## src/rtl/uart_rx.sv

```systemverilog
// uart_rx: 8N1 serial receiver, LSB first, mid-bit sampling.
// The serial line is asynchronous and passes through a two-flop synchronizer.
// A single FSM then tracks the start bit, the eight data bits and the stop bit.
// Each accepted byte is announced with a one-cycle rx_valid pulse.
// A low stop bit raises a one-cycle frame_err pulse instead.
// After a framing error the receiver waits for the line to return high.
// This stops a held-low break condition from looking like a stream of start bits.

module uart_rx #(
    parameter int CLKS_PER_BIT = 16
) (
    input  logic       clk,
    input  logic       rst,
    input  logic       rx_serial,
    output logic [7:0] rx_data,
    output logic       rx_valid,
    output logic       rx_busy,
    output logic       frame_err
);

    // Counter spans 0..CLKS_PER_BIT-1; half-bit point is used to validate the start bit.
    localparam int CNT_W = (CLKS_PER_BIT > 2) ? $clog2(CLKS_PER_BIT) : 1;
    localparam logic [CNT_W-1:0] CNT_FULL = CNT_W'(CLKS_PER_BIT - 1);
    localparam logic [CNT_W-1:0] CNT_HALF = CNT_W'((CLKS_PER_BIT / 2) - 1);
    localparam logic [CNT_W-1:0] CNT_ONE  = CNT_W'(1);
    localparam logic [CNT_W-1:0] CNT_ZERO = CNT_W'(0);

    typedef enum logic [2:0] {
        ST_IDLE      = 3'd0,
        ST_START     = 3'd1,
        ST_DATA      = 3'd2,
        ST_STOP      = 3'd3,
        ST_WAIT_HIGH = 3'd4
    } state_t;

    // Synchronizer stages: both reset to the idle-line level so reset never fakes a start bit.
    logic             sync1_r;
    logic             rx_s_r;

    // Receiver state.
    state_t           state_r;
    logic [CNT_W-1:0] cnt_r;
    logic [2:0]       idx_r;
    logic [7:0]       shift_r;

    // Registered outputs.
    logic [7:0]       rx_data_r;
    logic             rx_valid_r;
    logic             frame_err_r;

    // Two-flop synchronizer for the asynchronous serial input.
    always_ff @(posedge clk) begin
        if (rst) begin
            sync1_r <= 1'b1;
            rx_s_r  <= 1'b1;
        end else begin
            sync1_r <= rx_serial;
            rx_s_r  <= sync1_r;
        end
    end

    // Frame FSM: bit timing, data capture and output pulses.
    always_ff @(posedge clk) begin
        if (rst) begin
            state_r     <= ST_IDLE;
            cnt_r       <= CNT_ZERO;
            idx_r       <= 3'd0;
            shift_r     <= 8'h00;
            rx_data_r   <= 8'h00;
            rx_valid_r  <= 1'b0;
            frame_err_r <= 1'b0;
        end else begin
            // The pulse outputs default low, so each pulse lasts exactly one cycle.
            rx_valid_r  <= 1'b0;
            frame_err_r <= 1'b0;

            case (state_r)
                ST_IDLE: begin
                    // A falling edge on the synchronized line may be a start bit.
                    if (rx_s_r == 1'b0) begin
                        state_r <= ST_START;
                        cnt_r   <= CNT_ZERO;
                    end else begin
                        state_r <= ST_IDLE;
                        cnt_r   <= CNT_ZERO;
                    end
                end

                ST_START: begin
                    // Re-check the line at mid start bit.
                    // This also aligns later samples to the middle of each bit.
                    if (cnt_r == CNT_HALF) begin
                        cnt_r <= CNT_ZERO;
                        if (rx_s_r == 1'b0) begin
                            state_r <= ST_DATA;
                            idx_r   <= 3'd0;
                        end else begin
                            // Line went back high: glitch, drop it silently.
                            state_r <= ST_IDLE;
                        end
                    end else begin
                        cnt_r <= cnt_r + CNT_ONE;
                    end
                end

                ST_DATA: begin
                    // One full bit period after mid start lands at mid data bit.
                    if (cnt_r == CNT_FULL) begin
                        cnt_r          <= CNT_ZERO;
                        shift_r[idx_r] <= rx_s_r;
                        if (idx_r == 3'd7) begin
                            state_r <= ST_STOP;
                        end else begin
                            idx_r <= idx_r + 3'd1;
                        end
                    end else begin
                        cnt_r <= cnt_r + CNT_ONE;
                    end
                end

                ST_STOP: begin
                    // Mid stop bit decides between a good byte and a framing error.
                    if (cnt_r == CNT_FULL) begin
                        cnt_r <= CNT_ZERO;
                        if (rx_s_r == 1'b1) begin
                            rx_data_r  <= shift_r;
                            rx_valid_r <= 1'b1;
                            state_r    <= ST_IDLE;
                        end else begin
                            frame_err_r <= 1'b1;
                            state_r     <= ST_WAIT_HIGH;
                        end
                    end else begin
                        cnt_r <= cnt_r + CNT_ONE;
                    end
                end

                ST_WAIT_HIGH: begin
                    // A break holds the line low.
                    // Only a return to idle-high re-arms start detection.
                    cnt_r <= CNT_ZERO;
                    if (rx_s_r == 1'b1) begin
                        state_r <= ST_IDLE;
                    end else begin
                        state_r <= ST_WAIT_HIGH;
                    end
                end

                default: begin
                    state_r <= ST_IDLE;
                    cnt_r   <= CNT_ZERO;
                    idx_r   <= 3'd0;
                end
            endcase
        end
    end

    // Output wiring: busy is a direct decode of the state register.
    assign rx_busy   = (state_r != ST_IDLE);
    assign rx_data   = rx_data_r;
    assign rx_valid  = rx_valid_r;
    assign frame_err = frame_err_r;

endmodule

```

## config.mk

```make
export PLATFORM = ihp-sg13g2
export DESIGN_NAME = uart_rx
export DESIGN_NICKNAME = d
export VERILOG_FILES = /design/src/rtl/uart_rx.sv
export SDC_FILE = /design/constraint.sdc
export NUM_CORES = 1
export LEC_CHECK = 0
export BUFFER_PORTS_ARGS = -buffer_cell sg13g2_buf_2
export CAP_MARGIN = 20
export CORE_UTILIZATION = 52
export DETAILED_ROUTE_END_ITERATION = 10
export GPL_TIMING_DRIVEN = 0
export MAX_ROUTING_LAYER = Metal4
export PLACE_DENSITY_LB_ADDON = 0.08
export SYNTH_ARGS = -nofsm -noshare
export SYNTH_HDL_FRONTEND = slang
export SYNTH_SLANG_ARGS = --single-unit
```

## constraint.sdc

```tcl
create_clock -name clk -period 1.17 [get_ports clk]
set_input_delay 0.117 -clock clk [delete_from_list [all_inputs] [get_ports clk]]
set_output_delay 0.117 -clock clk [all_outputs]
set_load 0.02 [all_outputs]
```

# Word level (Yosys, flattened, before mapping)
# Cells that the tools add are included.
dict set report op_classes {
  n_reduce_logical 10
  div 0
  n_addsub 2
  eq_ne 13
  n_mux 21
  n_lt_le_gt_ge 2
  shift 0
  multipliers 0
  n_bitwise 3
}
# op n
set op_table {}
lappend op_table {{two-way mux 3 bit} 9}
lappend op_table {{one-hot mux 3 bit (5 select lines)} 1}
lappend op_table {{inequality test 2 bit, second input constant} 6}
lappend op_table {{one-hot mux 3 bit (3 select lines)} 1}
lappend op_table {{bitwise mux 8 bit} 1}
lappend op_table {{two-way mux 4 bit} 2}
lappend op_table {{one-hot mux 4 bit (2 select lines)} 1}
lappend op_table {{equality test 3 x 2 -> 1 bit, second input constant} 2}
lappend op_table {{equality test 3 bit, second input constant} 2}
lappend op_table {{OR reduction 3 bit} 2}
lappend op_table {{AND reduction 5 bit} 1}
lappend op_table {{adder 4 x 1 -> 4 bit, second input constant} 1}
lappend op_table {{equality test 4 x 3 -> 1 bit, second input constant} 1}
lappend op_table {{equality test 4 bit, second input constant} 1}
lappend op_table {{less-than comparator 3 x 4 -> 1 bit, second input constant} 1}
lappend op_table {{two-way mux 1 bit} 4}
lappend op_table {{AND reduction 4 bit} 1}
lappend op_table {{adder 3 x 1 -> 3 bit, second input constant} 1}
lappend op_table {{demux 1 bit (select 3 bit)} 1}
lappend op_table {{equality test 3 x 1 -> 1 bit, second input constant} 1}
lappend op_table {{>= comparator 3 x 1 -> 1 bit, second input constant} 1}
lappend op_table {{logical NOT 3 bit} 1}
lappend op_table {{NOT 1 bit} 3}
lappend op_table {{AND reduction 3 bit} 1}
lappend op_table {{5 further kinds} 5}
dict set report totals {
  reg_bits 30
  elab_cells 60
  mem_bits_rw 0
  memories 0
  output_inout_bits 11
  romBits 0
  latchBits 0
}

# Longest topological paths before layout
dict set report depth {
  ltp_word 5
  mapped_depth 7
  mapped_depth_nobuf 5
}

# Least setup slack after synthesis
# OpenSTA, ideal clock, no wires.
dict set report synth_path {
  kind {reg-to-reg}
  startpoint {register cnt_r[3]}
  endpoint {register shift_r[6]}
  path_stages_with_launch 7
  n_path_buf 1
  setup_ns 0.117
  period_less_slack_ns 1.182
  slack_ns -0.012
  t_arrival_ns 1.065
  path_cell_list {dfrbpq_1 -> buf_8 -> nand4_1 -> nor3_2 -> and3_1 -> mux2_1 -> and2_1}
}
dict set report synth_between {
  elab_chain_len 2
}
# item line
set synth_lines {}
lappend synth_lines {{start, declared} 42} ;# logic [CNT_W-1:0] cnt_r;
lappend synth_lines {{start signal, assigned} 102} ;# cnt_r <= cnt_r + CNT_ONE;
lappend synth_lines {{start signal, assigned} 117} ;# cnt_r <= cnt_r + CNT_ONE;
lappend synth_lines {{start signal, assigned} 134} ;# cnt_r <= cnt_r + CNT_ONE;
lappend synth_lines {{equality test 4 bit} 108} ;# if (cnt_r == CNT_FULL) begin
lappend synth_lines {{AND reduction 2 bit (no line)} n/a}
lappend synth_lines {{end signal, assigned by index} 110} ;# shift_r[idx_r] <= rx_s_r;
lappend synth_lines {{end, declared} 44} ;# logic [7:0] shift_r;
# No other way between the ends.
# A chain may end at the register's enable or synchronous reset.

# Worst setup path in the final report
dict set report layout_path {
  startpoint {register state_r[1]}
  endpoint {register idx_r[1]}
}
dict set report layout_between {
  elab_chain_len 4
  elab_cells_between_ends 13
}
# item line
set layout_lines {}
lappend layout_lines {{start, declared} 41} ;# state_t state_r;
lappend layout_lines {{start signal, assigned} 65} ;# state_r <= ST_IDLE;
lappend layout_lines {{start signal, assigned} 81} ;# state_r <= ST_START;
lappend layout_lines {{start signal, assigned} 84} ;# state_r <= ST_IDLE;
lappend layout_lines {{equality test 3 bit, or another cell as far along} 77} ;# case (state_r)
lappend layout_lines {{OR reduction 3 bit (no line)} n/a}
lappend layout_lines {{NOT 1 bit (no line)} n/a}
lappend layout_lines {{AND reduction 5 bit (no line)} n/a}
lappend layout_lines {{end signal, assigned} 114} ;# idx_r <= idx_r + 3'd1;
lappend layout_lines {{end, declared} 43} ;# logic [2:0] idx_r;
# Several ways; a longest one is shown, not always the timed one.

==> metrics.cfg <==
[worst_setup_path]
critical_path.most_common_cell = sg13g2_a221oi_1
timing.critical_path.required_ns = 1.24
worstSetupPathType = reg -> reg
max_stage_delay_ns = 0.19
arrival_ns = 1.21
timing.critical_path.cells = buf_2 -> buf_4 -> nor2b_2 -> nand2_2 -> o21ai_1 -> a221oi_1 -> a221oi_1
reg2regPathDepth = 7
timing.critical_path.slowest_stage_cell = sg13g2_dfrbpq_2
cp-start-kind = flop
cp_max_fo = 8
worstSetupEndpointType = flop

[synth]
synth_sequential_area_ratio_pct = 53.26
synth_top_cells_by_area = sg13g2_dfrbpq_1 (53%), sg13g2_a21oi_1 (4.9%), sg13g2_nand2_1 (4.5%)
netlist_area_um2 = 2760
ys.warnings.count = 1
post_synth_num_cell_types = 30
post_synthesis_register_bit_count = 30
synth.top_cell.area_share_pct = 53.26
synth-main-ff-cell = sg13g2_dfrbpq_1
synthesis.area_per_instance_um2 = 16.93
synth_area_leader_cell = sg13g2_dfrbpq_1
postSynthCellCount = 163

[floorplanning]
fp.dieArea_um2 = 11630
floorplan.rows = 18
placeableCoreArea_um2 = 4932
tapcell.inserted = 0
die_w_um = 107.9
chipHeight_um = 107.9
ios = 14
initial_core_util_pct = 55.96

[min_path]
min_delay_path_depth = 2
holdCritPathClass = in -> reg

[sta]
fanout_violations = 0
timing.fmax_mhz = 877.7
worst_clock_skew_ns = 0.003535
period_share_pct = 97.38
tightest_pin_transition_ns = 0.2103
period_needed_ns = 1.139
count_of_final_hold_check_violations = 0
final-setup-viol-count = 0
fin_hold_ws_ns = 0.07078
drv_slew = 0
setup_repair_after_global_routing_missed_its_margin = true
maxSlewHeadroom_pct = 91.61

[final_layout]
synthToLayoutAreaGrowth_pct = 26.43
final_layout_fill_cell_count = 237
drive_above_1_share_pct = 18.52
layout.area.seq_um2 = 1479
utilization_of_the_core_after_routing_pct = 70.75
n_antenna_cell = 0
multi_input_comb_area_um2 = 1181
finish.cell_count_without_fillers = 243
nets = 246

[clock_tree]
cts.htree.levels = 3
cts_hold_buf = 0
cts_inserted_buffers = 9
cts-root-buf = sg13g2_buf_4
worst_setup_hold_path_clk_slew_ns = 0.04
clock_tree.buffer_depth = 2
insertion_delay_ns = 0.21
cts_num_sinks = 30
cts_tree = built

[global_route]
grt_first_pass_wirelength_mm = 7.444
grt_max_degree = 9
global_route.usage.total_pct = 8.213
grt_overflow_total = 0
grt_antenna_before_repair = 0
vias_in_the_first_global_route = 1270

[drt]
wirelength_mm = 4.625
ant_nets = 0
final_routed_drc_violation_total = 0
detail_route.first_pass.iterations = 4
vias_per_cell = 5.374
routed_wire_length_per_instance_um = 19.03
drt_iter0_drc = 72
route.vias.total = 1306

[place]
place.detailed.instances = 212
globalplace.congestion = 0.5788
place.detailed.hpwl_mm = 3.294
io_buffer_count = 12

[run_status]
run_status = finished clean

[pwr]
report.power.total_uw = 1961
total_leakage_power_uw = 0.1078
power-per-cell-area_nw_per_um2 = 562.1
vdd_drop_max_v = 0.007685

[flow_run]
max_cap_viol_count = 0

[worst max-delay path: cells and delay by family (launching register included)]
family	cells	cell delay [ns]
AO/OA/AOI/OAI	3	0.39
flip-flops	1	0.19
AND/OR/NAND/NOR	2	0.21
buffers and inverters	2	0.19
[flip-flops by register name, summed over array words and instances, names as in the netlist]
register   cells
rx_data        8
rx_s_r         1
frame_err      1
sync1_r        1
state_r        3
shift_r        8
cnt_r          4
idx_r          3
rx_valid       1
[worst paths after layout]
kind	from	to	slack (ns)
worst max-delay path	state_r[1]	idx_r[1]	0.03
worst min-delay path	rx_serial	sync1_r	0.07
worst max register to register	state_r[1]	idx_r[1]	0.03
worst min register to register	sync1_r	rx_s_r	0.29
[cell families after synthesis]
kind of cell           synth area share [%]
AO/OA/AOI/OAI                         10.65
XOR/XNOR                              2.104
buffers and inverters                 4.800
flip-flops                            53.26
multiplexers                          2.630
other                                0.2630
AND/OR/NAND/NOR                       26.30
[Yosys cell counts, types with 3 or more instances]
cell / instances
sg13g2_dfrbpq_1: 30
sg13g2_nand2_1: 17
sg13g2_a21oi_1: 15
sg13g2_nor2_1: 13
sg13g2_nand2b_1: 11
sg13g2_nand3_1: 8
sg13g2_o21ai_1: 7
sg13g2_and2_1: 6
sg13g2_buf_1: 6
sg13g2_inv_1: 6
sg13g2_a221oi_1: 4
sg13g2_mux2_1: 4
sg13g2_nand3b_1: 4
sg13g2_nor2b_1: 4
sg13g2_nor3_1: 3
sg13g2_or2_1: 3
[final cells by class]
type | count | area share (%)
flip-flops and latches | 30 | 42.38
tie cells | 30 | 6.240
multi-input cells | 117 | 33.85
clock inverters | 2 | 0.3120
plain buffers | 8 | 2.236
clock buffers | 9 | 3.744
inverters | 6 | 0.9360
repair buffers | 41 | 10.30
[repair_timing]
action                                  CTS  global route
gates cloned                              0             0
setup buffers                             8            13
endpoints found under the setup margin   20            17
resized for setup                         9            11
pin swaps                                 7            10
[per-layer routing]
layer,global-route usage [%],vias to the layer above,wire length [um]
Metal1,-,712,-
Metal2,15.59,561,2528
Metal3,8.853,33,1947
Metal4,0,0,149
Metal5,-,-,0
[layout by cell type (no fill, tap or decap)]
master	n
sg13g2_o21ai_1	7
sg13g2_tiehi	30
sg13g2_nor2b_2	1
sg13g2_buf_2	19
sg13g2_and2_1	6
sg13g2_nand3_1	8
sg13g2_nand4_1	2
sg13g2_a221oi_1	4
sg13g2_or2_1	3
sg13g2_nor4_1	1
sg13g2_xnor2_1	2
sg13g2_buf_4	11
sg13g2_inv_1	8
sg13g2_nor2b_1	3
sg13g2_buf_1	26
sg13g2_or3_1	1
sg13g2_dfrbpq_2	5
sg13g2_nor4_2	1
sg13g2_a21oi_1	15
sg13g2_and4_1	1
sg13g2_buf_8	2
sg13g2_mux2_1	4
sg13g2_nand2_2	2
sg13g2_nand2_1	16
sg13g2_nor3_2	3
sg13g2_dfrbpq_1	25
sg13g2_a21o_1	2
sg13g2_nand2b_1	10
sg13g2_a22oi_1	1
sg13g2_nor2_1	13
sg13g2_xor2_1	2
sg13g2_nor3_1	2
sg13g2_nand2b_2	1
sg13g2_nand3b_1	4
sg13g2_and3_1	2
[through the flow]
stage          setup slack [ns]  area (um^2)   TNS [ns]
2_1_floorplan         -0.002940         2970  -0.002940
3_3_place_gp            -0.1601         3079     -1.902
3_5_place_dp            -0.3075         3137     -3.120
4_1_cts                0.001503         3382          0
5_1_grt                -0.03566         3489   -0.08325
6_report                0.03063         3489          0
[report_power, final]
part           internal [uW]  total (uW)  switching (uW)
combinational           17.1        55.4            38.3
clock                    285         516             230
sequential              1390        1390            2.49
total                   1690        1960             271
No activity file was read; power rests on OpenSTA's default activity.
